==> config.mk <==
export PLATFORM = asap7
export DESIGN_NAME = mul_div_unit
export DESIGN_NICKNAME = d
export VERILOG_FILES = /design/src/rtl/mul_div_unit.sv
export SDC_FILE = /design/constraint.sdc
export NUM_CORES = 1
export LEC_CHECK = 0
export BUFFER_PORTS_ARGS = -buffer_cell BUFx2_ASAP7_75t_R
export CORE_ASPECT_RATIO = 1.4
export CORE_MARGIN = 1
export CORE_UTILIZATION = 60
export CORNER = BC
export DETAILED_ROUTE_END_ITERATION = 7
export GPL_ROUTABILITY_DRIVEN = 0
export PLACE_DENSITY = 0.81
export REMOVE_ABC_BUFFERS = 1
export SETUP_SLACK_MARGIN = 5.0
export SLEW_MARGIN = 10
export SYNTH_ARGS = -nofsm -noshare
export SYNTH_HDL_FRONTEND = slang
export SYNTH_SLANG_ARGS = --single-unit
export TNS_END_PERCENT = 1
==> constraint.sdc <==
# times in ps, capacitances in fF
create_clock -name clk -period 580 [get_ports clk]
set_input_delay 116 -clock clk [delete_from_list [all_inputs] [get_ports clk]]
set_output_delay 116 -clock clk [all_outputs]
set_load 2 [all_outputs]
==> src/rtl/mul_div_unit.sv <==
// Iterative HI/LO multiply/divide: shift-add multiply, restoring divide, WIDTH iterations plus one fix-up cycle.
// Result lands 33 edges after start (WIDTH=32); start while busy is dropped; MTHI/MTLO write in one edge from IDLE.
module mul_div_unit #(
  parameter int WIDTH = 32
) (
  input  logic             clk,
  input  logic             rst,
  input  logic             start,
  input  logic [2:0]       op,
  input  logic [WIDTH-1:0] src_a,
  input  logic [WIDTH-1:0] src_b,
  output logic             busy,
  output logic             done,
  output logic [WIDTH-1:0] hi,
  output logic [WIDTH-1:0] lo
);

  localparam int CW = (WIDTH > 1) ? $clog2(WIDTH) : 1;

  localparam logic [1:0] S_IDLE = 2'd0;
  localparam logic [1:0] S_CALC = 2'd1;
  localparam logic [1:0] S_FIX  = 2'd2;

  logic [1:0]         r_state;
  logic [CW-1:0]      r_cnt;
  logic [2*WIDTH-1:0] r_acc;
  logic [WIDTH-1:0]   r_opb;
  logic               r_is_div;
  logic               r_neg_hi;
  logic               r_neg_lo;
  logic               r_done;
  logic [WIDTH-1:0]   r_hi;
  logic [WIDTH-1:0]   r_lo;

  logic               w_signed;
  logic [WIDTH-1:0]   w_abs_a;
  logic [WIDTH-1:0]   w_abs_b;
  logic [WIDTH:0]     w_sum;
  logic [2*WIDTH-1:0] w_mul_next;
  logic [WIDTH:0]     w_shift;
  logic [WIDTH:0]     w_diff;
  logic               w_ge;
  logic [WIDTH-1:0]   w_rem_next;
  logic [2*WIDTH-1:0] w_div_next;
  logic [2*WIDTH-1:0] w_prod;
  logic [WIDTH-1:0]   w_quo;
  logic [WIDTH-1:0]   w_rem;

  assign w_signed = ~op[0];
  assign w_abs_a  = (w_signed && src_a[WIDTH-1]) ? -src_a : src_a;
  assign w_abs_b  = (w_signed && src_b[WIDTH-1]) ? -src_b : src_b;

  // Multiply: upper half accumulates the multiplicand, whole register shifts right each step.
  assign w_sum      = {1'b0, r_acc[2*WIDTH-1:WIDTH]} + (r_acc[0] ? {1'b0, r_opb} : {(WIDTH+1){1'b0}});
  assign w_mul_next = {w_sum, r_acc[WIDTH-1:1]};

  // Divide: upper half is the partial remainder, lower half shifts dividend out / quotient in.
  assign w_shift    = {r_acc[2*WIDTH-1:WIDTH], r_acc[WIDTH-1]};
  assign w_diff     = w_shift - {1'b0, r_opb};
  assign w_ge       = (w_shift >= {1'b0, r_opb});
  assign w_rem_next = w_ge ? w_diff[WIDTH-1:0] : w_shift[WIDTH-1:0];
  assign w_div_next = {w_rem_next, r_acc[WIDTH-2:0], w_ge};

  assign w_prod = r_neg_hi ? -r_acc : r_acc;
  assign w_quo  = r_neg_lo ? -r_acc[WIDTH-1:0] : r_acc[WIDTH-1:0];
  assign w_rem  = r_neg_hi ? -r_acc[2*WIDTH-1:WIDTH] : r_acc[2*WIDTH-1:WIDTH];

  always_ff @(posedge clk or posedge rst) begin
    if (rst) begin
      r_state  <= S_IDLE;
      r_cnt    <= '0;
      r_acc    <= '0;
      r_opb    <= '0;
      r_is_div <= 1'b0;
      r_neg_hi <= 1'b0;
      r_neg_lo <= 1'b0;
      r_done   <= 1'b0;
      r_hi     <= '0;
      r_lo     <= '0;
    end else begin
      r_done <= 1'b0;
      case (r_state)
        S_IDLE: begin
          if (start) begin
            case (op)
              3'b000, 3'b001, 3'b010, 3'b011: begin
                r_state  <= S_CALC;
                r_cnt    <= '0;
                r_acc    <= {{WIDTH{1'b0}}, w_abs_a};
                r_opb    <= w_abs_b;
                r_is_div <= op[1];
                if (op[1]) begin
                  // Divide by zero keeps the all-ones quotient the raw iteration yields.
                  r_neg_hi <= w_signed & src_a[WIDTH-1];
                  r_neg_lo <= w_signed & (src_a[WIDTH-1] ^ src_b[WIDTH-1]) & (|src_b);
                end else begin
                  r_neg_hi <= w_signed & (src_a[WIDTH-1] ^ src_b[WIDTH-1]);
                  r_neg_lo <= 1'b0;
                end
              end
              3'b100:  r_hi <= src_a;
              3'b101:  r_lo <= src_a;
              default: ;
            endcase
          end
        end
        S_CALC: begin
          r_acc <= r_is_div ? w_div_next : w_mul_next;
          r_cnt <= r_cnt + 1'b1;
          if (r_cnt == CW'(WIDTH-1)) begin
            r_state <= S_FIX;
          end
        end
        S_FIX: begin
          if (r_is_div) begin
            r_hi <= w_rem;
            r_lo <= w_quo;
          end else begin
            r_hi <= w_prod[2*WIDTH-1:WIDTH];
            r_lo <= w_prod[WIDTH-1:0];
          end
          r_done  <= 1'b1;
          r_cnt   <= '0;
          r_state <= S_IDLE;
        end
        default: r_state <= S_IDLE;
      endcase
    end
  end

  assign busy = (r_state != S_IDLE);
  assign done = r_done;
  assign hi   = r_hi;
  assign lo   = r_lo;

endmodule

# ---- Yosys cells after proc, flatten, opt, wreduce, memory -nomap -nowiden
# Cells that the tools add are included.
dict set report classes {
  multipliers 0
  magnitude_cmp 1
  add_sub_neg 8
  eq_ne 13
  mux 29
  bitwise_logic 5
  n_shift 0
  div 0
  n_reduce_logical 16
}
# op n
set op_table {}
lappend op_table {{$mux W32} 12}
lappend op_table {{$mux W64} 4}
lappend op_table {{$neg A32 Y32} 4}
lappend op_table {{$pmux W32 S2} 2}
lappend op_table {{$pmux W64 S2} 1}
lappend op_table {{$neg A64 Y64} 1}
lappend op_table {{$add A32 B32 Y33} 1}
lappend op_table {{$ge A33 B32 Y1} 1}
lappend op_table {{$reduce_or A32 Y1} 1}
lappend op_table {{$sub A32 B32 Y32} 1}
lappend op_table {{$reduce_and A3 Y1} 6}
lappend op_table {{$pmux W5 S3} 1}
lappend op_table {{$mux W5} 2}
lappend op_table {{$eq A3 B2 Y1 const B} 2}
lappend op_table {{$eq A3 B3 Y1 const B} 2}
lappend op_table {{$mux W2} 3}
lappend op_table {{$ne A2 B1 Y1 const B} 3}
lappend op_table {{$reduce_bool A2 Y1} 3}
lappend op_table {{$add A5 B1 Y5 const B} 1}
lappend op_table {{$eq A5 B5 Y1 const B} 1}
lappend op_table {{$ne A2 B2 Y1 const B} 2}
lappend op_table {{$pmux W2 S2} 1}
lappend op_table {{$reduce_or A4 Y1} 1}
lappend op_table {{$and A1 B1 Y1} 3}
lappend op_table {{other kinds (10)} 13}
dict set report word_totals {
  latchBits 0
  ramBits 0
  register_bits 171
  n_memories 0
  mem_bits_ro 0
  inputBits 70
}

# ---- Logic depth before layout (Yosys ltp)
# Gate-level depths: netlist (run 1).
dict set report depth {
  depth_word 6
  depth_mapped 16
}

# ---- Worst setup path before layout (run 1)
# Ideal clock, no wire load.
dict set report synth_timing {
  kind {input-to-reg}
  startpoint {input port src_b[4]}
  endpoint {register r_opb[30]}
  path_slack_ps 134.2
  arrival_time_ps 431.1
  setup_time_ps 14.7
  required_ps 565.3
  stages 10
  path_cell_list {OR5x1 > OR4x2 > OR5x1 > OR5x2 > OR4x2 > OR3x2 > OR3x2 > NAND2x1 > XNOR2x2 > OA21x2}
}
dict set report synth_between {
  elab_chain_len 2
}
# item line_no
set synth_rtl {}
lappend synth_rtl {{start: declaration} 11} ;# input logic [WIDTH-1:0] src_b,
lappend synth_rtl {{$neg A32 Y32} 51} ;# assign w_abs_b = (w_signed && src_b[WIDTH-1]) ? -src_b : src_b;
lappend synth_rtl {{$mux W32} 51}
lappend synth_rtl {{end signal: assignment} 90} ;# r_opb <= w_abs_b;
lappend synth_rtl {{end: declaration} 27} ;# logic [WIDTH-1:0] r_opb;
# Every way passes these cells.
# A chain may end at the register's enable or synchronous reset.

# ---- Worst setup path in the final report (run 1)
dict set report layout_timing {
  startpoint {input port src_b[3]}
  endpoint {register r_opb[30]}
}
# The elaborated chain is that of the path after synthesis.

==> impl_metrics.py, run 1 <==
metrics = {
    "hold_path": {
        "hold_class": "reg2reg",
    },
    "sta": {
        "holdWs_ps": 46.93,
        "skew_ps": 7.178,
        "fin_tns_setup_ps": 0,
        "tightest_slew_ps": 228.2,
        "setup_viol": 0,
        "period_share_pct": 74.07,
        "fin_crit_ps": 429.6,
        "fmax_mhz": 2328,
        "max_slew_margin_pct": 28.68,
        "hold_viol": 0,
        "finalMaxSlewViolations": 0,
        "rsz0062_at_grt": "false",
    },
    "global_route": {
        "overflow": 0,
        "gr-usage-all-layers_pct": 14.20,
        "grt_pass1_vias": 18369,
        "grt_max_degree": 73,
        "grt_pass1_wl_um": 9572,
    },
    "floorplan": {
        "die-area_um2": 524.5,
        "row_count": 91,
        "die-height_um": 26.70,
        "core_um2": 432.5,
        "dieWidth_um": 19.64,
        "io_pins": 136,
        "start_util_pct": 60.45,
    },
    "routing": {
        "drt-total-wl_um": 6248,
        "vias": 20488,
        "postRouteAntennaNets": 0,
        "via_per_inst": 8.245,
        "drtIter0Drc": 478,
        "wl_per_cell_um": 2.514,
        "dr.pass1.iters": 6,
        "drc": 0,
    },
    "cts": {
        "htreeDepth": 4,
        "post_cts_resized": 0,
        "path_clk_slew_ps": 11,
        "hold_buffers": 0,
        "cts.sinks": 171,
        "cts_buffer_depth": 2,
        "cts_buffers": 17,
        "post-cts-setup-buffers": 0,
        "clkLatencyLatePin_ps": 62,
        "clockRootBuffer": "BUFx8",
        "cts_tree": "built",
    },
    "setup_path": {
        "critical_path.endpoint_type": "flop",
        "cp_cell_sequence": "BUFx2 -> OR5x1 -> OR4x2 -> OR5x1 -> OR5x2 -> OR4x2 -> OR3x2 -> OR3x2 -> NAND2x1 -> XNOR2x2 -> OA21x2",
        "slowest_delay_ps": 51,
        "crit_type": "in2reg",
        "crit_fanout": 7,
        "critical_path_required_ps": 622,
        "critical_path.slowest_cell": "OR5x2",
        "worstPathArrival_ps": 472,
        "start_kind": "input pin",
    },
    "yosys": {
        "yosys_warnings": 1,
        "synth.avg_cell_area_um2": 0.1240,
        "synth_cell_type_count": 44,
        "synth_cells": 2108,
        "synthesis.area_um2": 261.5,
        "seq_area_frac_synth_pct": 24.79,
        "synth.ff_latch_count": 171,
    },
    "place": {
        "hpwl_um": 4664,
        "portBuffers": 135,
    },
    "cells_and_area": {
        "synthToLayoutAreaGrowth_pct": 8.052,
        "diodes": 0,
        "fin_nets": 2362,
        "drive_above_1_share_pct": 40.51,
    },
    "power_and_ir_drop": {
        "p_per_area_nw_per_um2": 22810,
        "leakage_nw": 169.4,
        "ir_drop_v": 0.006363,
    },
    "run_status": {
        "status": "finished, final reports clean",
    },
    "flow_run": {
        "cap_violations": 0,
    },
}
through the flow:
step	std cells	setup slack, ps	power, mW	util, %	instance area, um2
after floorplan	2119	14.48	5.323	-	257.3
after global placement	2453	93.22	5.814	63.39	274.2
after detailed placement	2453	91.01	5.865	63.39	274.2
after CTS	2485	150.8	6.398	65.32	282.5
after global routing	2485	142.5	6.618	65.32	282.5
final	2485	150.4	6.445	65.32	282.5
flip-flops by register name, summed over array words and instances (netlist names), 2 cells and up:
signal   cells
lo          32
r_acc       64
r_cnt        5
hi          32
r_state      2
r_opb       32
kinds of logic after synthesis:
| logic type | count (synthesis) | synth area share [%] |
|---|---|---|
| flip-flops | 171 | 24.79 |
| adder cells (fa/ha/maj) | 33 | 1.712 |
| AO/OA/AOI/OAI | 692 | 29.11 |
| buffers and inverters | 339 | 7.450 |
| other | 1 | 0.01673 |
| AND/OR/NAND/NOR | 615 | 21.16 |
| XOR/XNOR | 257 | 15.76 |
power by group:
group	internal [mW]	total, mW	switching [mW]
logic	2.66	4.67	2.01
registers	0.810	1.25	0.440
clock network	0.301	0.525	0.224
total	3.77	6.45	2.67
cell usage in the layout, fill, tap and decap left out, types with 8 or more instances in the layout:
master,n
AND2x2,145
AND3x1,77
AND4x1,26
AO21x1,268
AO221x1,19
AO222x2,8
AO22x1,12
AO31x2,9
AO32x1,35
AOI211x1,16
AOI21x1,50
BUFx16f,16
BUFx2,135
BUFx3,14
DFFASRHQNx1,171
INVx1,178
MAJx2,31
NAND2x1,152
NOR2x1,78
OA211x2,123
OA21x2,105
OAI21x1,24
OR2x2,40
OR3x1,56
OR4x1,13
TIEHIx1,171
XNOR2x2,209
XOR2x2,48
worst paths after layout:
check,from,endpoint,slack (ps),cells after the start
min,r_cnt[4],r_cnt[4],47,1
min in group asynchronous,rst,lo[24],86,2
max reg2reg,r_acc[37],r_acc[51],158,10
max,src_b[3],r_opb[30],150,11
min reg2reg,r_cnt[4],r_cnt[4],47,1
max in group asynchronous,rst,r_opb[0],376,3
synthesized netlist by cell type (all sizes together):
| cell | n | area share (%) |
|---|---|---|
| AO21 | 269 | 9.0 |
| XNOR2 | 209 | 13 |
| INV | 180 | 3.0 |
| DFFASRHQN | 171 | 25 |
| BUF | 159 | 4.4 |
| NAND2 | 152 | 5.1 |
| AND2 | 145 | 4.9 |
| OA211 | 123 | 5.5 |
| OA21 | 105 | 4.1 |
| NOR2 | 78 | 2.6 |
| AND3 | 77 | 2.6 |
| OR3 | 63 | 2.2 |
| AOI21 | 50 | 2.2 |
| XOR2 | 48 | 2.9 |
| OR2 | 40 | 1.3 |
| AO32 | 35 | 1.6 |
| MAJ | 31 | 1.6 |
| AND4 | 27 | 1.1 |
| OAI21 | 24 | 1.1 |
| AO221 | 19 | 1.1 |
| AOI211 | 16 | 1.1 |
| OR4 | 16 | 0.64 |
| AO22 | 12 | 0.60 |
| AO31 | 9 | 0.80 |
| AO222 | 8 | 0.54 |
| OR5 | 7 | 0.32 |
| AND5 | 6 | 0.27 |
| AO211 | 6 | 0.54 |
| OAI22 | 5 | 0.28 |
| NAND3 | 4 | 0.25 |
| OA222 | 3 | 0.20 |
| OA22 | 3 | 0.17 |
| FA | 2 | 0.16 |
| OA221 | 2 | 0.18 |
| OA31 | 2 | 0.17 |
| AOI22 | 1 | 0.056 |
| TIEHI | 1 | 0.017 |
worst max-delay path: cells and delay by family:
kind | cells | cell delay, ps
compound gates | 1 | 15
xor+xnor | 1 | 25
buf+inv | 1 | 14
simple gates | 8 | 295
area by class of cell:
| type | instances | area, um2 |
|---|---|---|
| clock inverters | 13 | 2.654 |
| flip-flops and latches | 171 | 64.82 |
| clock buffers | 19 | 5.715 |
| multi-input cells | 1597 | 177.1 |
| repair buffers | 152 | 11.50 |
| well taps | 182 | 5.307 |
| fillers | 2304 | 150.0 |
| tie cells | 171 | 7.480 |
| inverters | 180 | 7.917 |
metal layers:
| layer | global-route usage [%] | routed length, um | vias up |
|---|---|---|---|
| M7 | 0 | 0 | - |
| M6 | 0 | 4 | 0 |
| M5 | 3.905 | 218 | 4 |
| M4 | 1.813 | 678 | 154 |
| M3 | 33.51 | 3479 | 1554 |
| M2 | 28.97 | 1867 | 11278 |
| M1 | - | - | 7498 |
Power figures use the tool's default switching activity.
==> run 2: changes to the inputs <==
ABC_AREA = 1   (was default)
CORE_UTILIZATION = 57   (was 60)
PLACE_DENSITY = 0.8   (was 0.81)
clock period = 360 ps   (was 580 ps; I/O delays follow)
==> impl_metrics.py, run 2 <==
metrics = {
    "cells_and_area": {
        "fin_nets": 2879,
        "largest_reg_flops": 64,
        "regMostFlops": "r_acc",
        "post-route-util_pct": 63.27,
        "synthToLayoutAreaGrowth_pct": 9.651,
        "final_common_cell": "INVx1",
        "drive_above_1_share_pct": 23.51,
        "fin_area_um2": 318.2,
        "final_cell_mix": "INVx1 (378), NOR2x1 (292), AO21x1 (252), NAND2x1 (246), OAI21x1 (227)",
        "diodes": 0,
    },
    "routing": {
        "dr.pass1.iters": 4,
        "vias": 22816,
        "m3_length_um": 4007,
        "drtIter0Drc": 429,
        "drc": 0,
        "wl_m4_um": 828,
        "via_per_inst": 7.565,
        "drt-total-wl_um": 7365,
        "postRouteAntennaNets": 0,
        "wl_m2_um": 2155,
        "wl_per_cell_um": 2.442,
    },
    "sta": {
        "holdWs_ps": 26.37,
        "tightest_slew_ps": 191.7,
        "fin_crit_ps": 349.7,
        "max_slew_margin_pct": 40.10,
        "fin_tns_setup_ps": 0,
        "skew_ps": 6.810,
        "rsz0062_at_grt": "false",
        "setup_viol": 0,
        "finalMaxSlewViolations": 0,
        "period_share_pct": 97.14,
        "hold_viol": 0,
        "fmax_mhz": 2860,
    },
    "yosys": {
        "synth.avg_cell_area_um2": 0.1145,
        "synth_cells": 2535,
        "synth.ff_latch_count": 171,
        "yosysMostFrequentCell": "INVx1",
        "ys_top_cells_by_area": "DFFASRHQNx1 (22%), OAI21x1 (9.1%), NOR2x1 (8.9%)",
        "synthesis.area_um2": 290.2,
        "synth_ff_type": "DFFASRHQNx1",
        "synthTopCellsByCount": "INVx1 (381), NOR2x1 (294), AO21x1 (253)",
        "synth_top_cell_by_area": "DFFASRHQNx1",
        "synth_cell_type_count": 46,
        "async_reset_ff_share_pct": 100.0,
        "yosys_warnings": 1,
        "seq_area_frac_synth_pct": 22.33,
        "yosysTopAreaCellShare_pct": 22.33,
    },
    "floorplan": {
        "dieWidth_um": 21.07,
        "die-area_um2": 604.7,
        "core_um2": 503.0,
        "row_count": 98,
        "io_pins": 136,
        "die-height_um": 28.70,
        "start_util_pct": 57.71,
    },
    "cts": {
        "cts_buffer_depth": 2,
        "cts.sinks": 171,
        "cts_buffers": 17,
        "post_cts_resized": 0,
        "htreeDepth": 4,
        "clkLatencyLatePin_ps": 63,
        "path_clk_slew_ps": 13,
        "post-cts-setup-buffers": 0,
        "clockRootBuffer": "BUFx8",
        "hold_buffers": 0,
        "cts_tree": "built",
    },
    "place": {
        "portBuffers": 135,
        "postPlaceCellArea_um2": 310.1,
        "hpwl_um": 6077,
    },
    "global_route": {
        "gr-usage-all-layers_pct": 14.73,
        "grt_pass1_wl_um": 11220,
        "grt_pass1_vias": 21342,
        "overflow": 0,
        "grt_max_degree": 59,
    },
    "flow_run": {
        "cap_violations": 0,
    },
    "power_and_ir_drop": {
        "p_total_mw": 8.893,
        "ir_drop_v": 0.007836,
        "leakage_nw": 177.7,
        "p_per_area_nw_per_um2": 27950,
    },
    "setup_path": {
        "critical_path.endpoint_type": "flop",
        "worstPathArrival_ps": 395,
        "ff2ff_path_depth": 14,
        "critical_path_required_ps": 405,
        "crit_type": "reg2reg",
        "start_kind": "flop",
        "crit_fanout": 29,
    },
    "hold_path": {
        "hold_class": "in2reg",
        "worstHoldPathCells": 2,
    },
    "run_status": {
        "status": "finished, final reports clean",
    },
}
## run 2: cell types whose count changed after synthesis, sizes merged, moves of 36 or more
cell and change:
OA21 -50, XOR2 +82, INV +211, OAI21 +203, NOR2 +228, NAND3 +36, OA211 -118, XNOR2 -187
NAND2 +112, AOI21 +139, OR3 -54
## run 2: logic make-up (layout without fill, tap and decap cells)
group                    Yosys count  after routing  synth area share [%]
AND/OR/NAND/NOR                  863            863                 28.16
adder cells (fa/ha/maj)            4              4                0.2311
other                              1            171               0.01507
AO/OA/AOI/OAI                    824            824                 31.19
XOR/XNOR                         152            152                 8.410
buffers and inverters            520            635                 9.655
flip-flops                       171            171                 22.33
## run 2: where the power goes
| group | total, mW | switching, mW | internal [mW] | leakage (nW) |
|---|---|---|---|---|
| clock | 0.840 | 0.378 | 0.461 | 6.82 |
| combinational | 6.43 | 3.72 | 2.70 | 151 |
| sequential | 1.63 | 0.456 | 1.17 | 20.0 |
## run 2: final timing paths
check | startpoint | end | slack, ps
hold reg to reg | r_neg_lo | r_neg_lo | 41
min in group asynchronous | rst | r_acc[63] | 34
hold / removal | src_b[0] | r_opb[0] | 26
setup / recovery | r_acc[0] | r_acc[57] | 10
setup reg to reg | r_acc[0] | r_acc[57] | 10
max in group asynchronous | rst | lo[21] | 213
## run 2: final cells by class
cell class                      instances  area [um2]
Multi-Input combinational cell       1843       197.5
Fill cell                            2702       184.7
Sequential cell                       171       64.82
Inverter                              391       17.34
Timing Repair Buffer                  212       17.28
Tie cell                              171       7.480
Tap cell                              196       5.715
Clock buffer                           17       5.307
Clock inverter                         15       2.829
## run 2: layer usage
layer	share of wire (%)	global-route usage, %	vias to the layer above
M6	0	0	2
M5	5.0	5.188	3
M4	11	2.727	209
M1	-	-	8605
M7	0.041	0.009193	-
M2	29	29.42	12386
M3	54	33.74	1611
## run 2: per-stage QoR
stage | setup slack, ps | std cells
finish | 10.31 | 3016
floorplan | -184.3 | 2576
CTS | 26.10 | 3016
global route | 5.853 | 3016
global placement | 34.30 | 2984
detailed placement | 31.68 | 2984
## run 2: worst max-delay path: stages (launching register included)
cell and delay, ps:
DFFASRHQNx1 48, BUFx6f 23, BUFx3 35, NOR2x1 17, XOR2x2 37, NOR2x1 19
NAND2x1 24, NOR2x1 22, NAND2x1 17, INVx1 10, OAI21x1 9, NAND3x1 10
AOI21x1 12, AOI21x1 12, OAI21x1 10
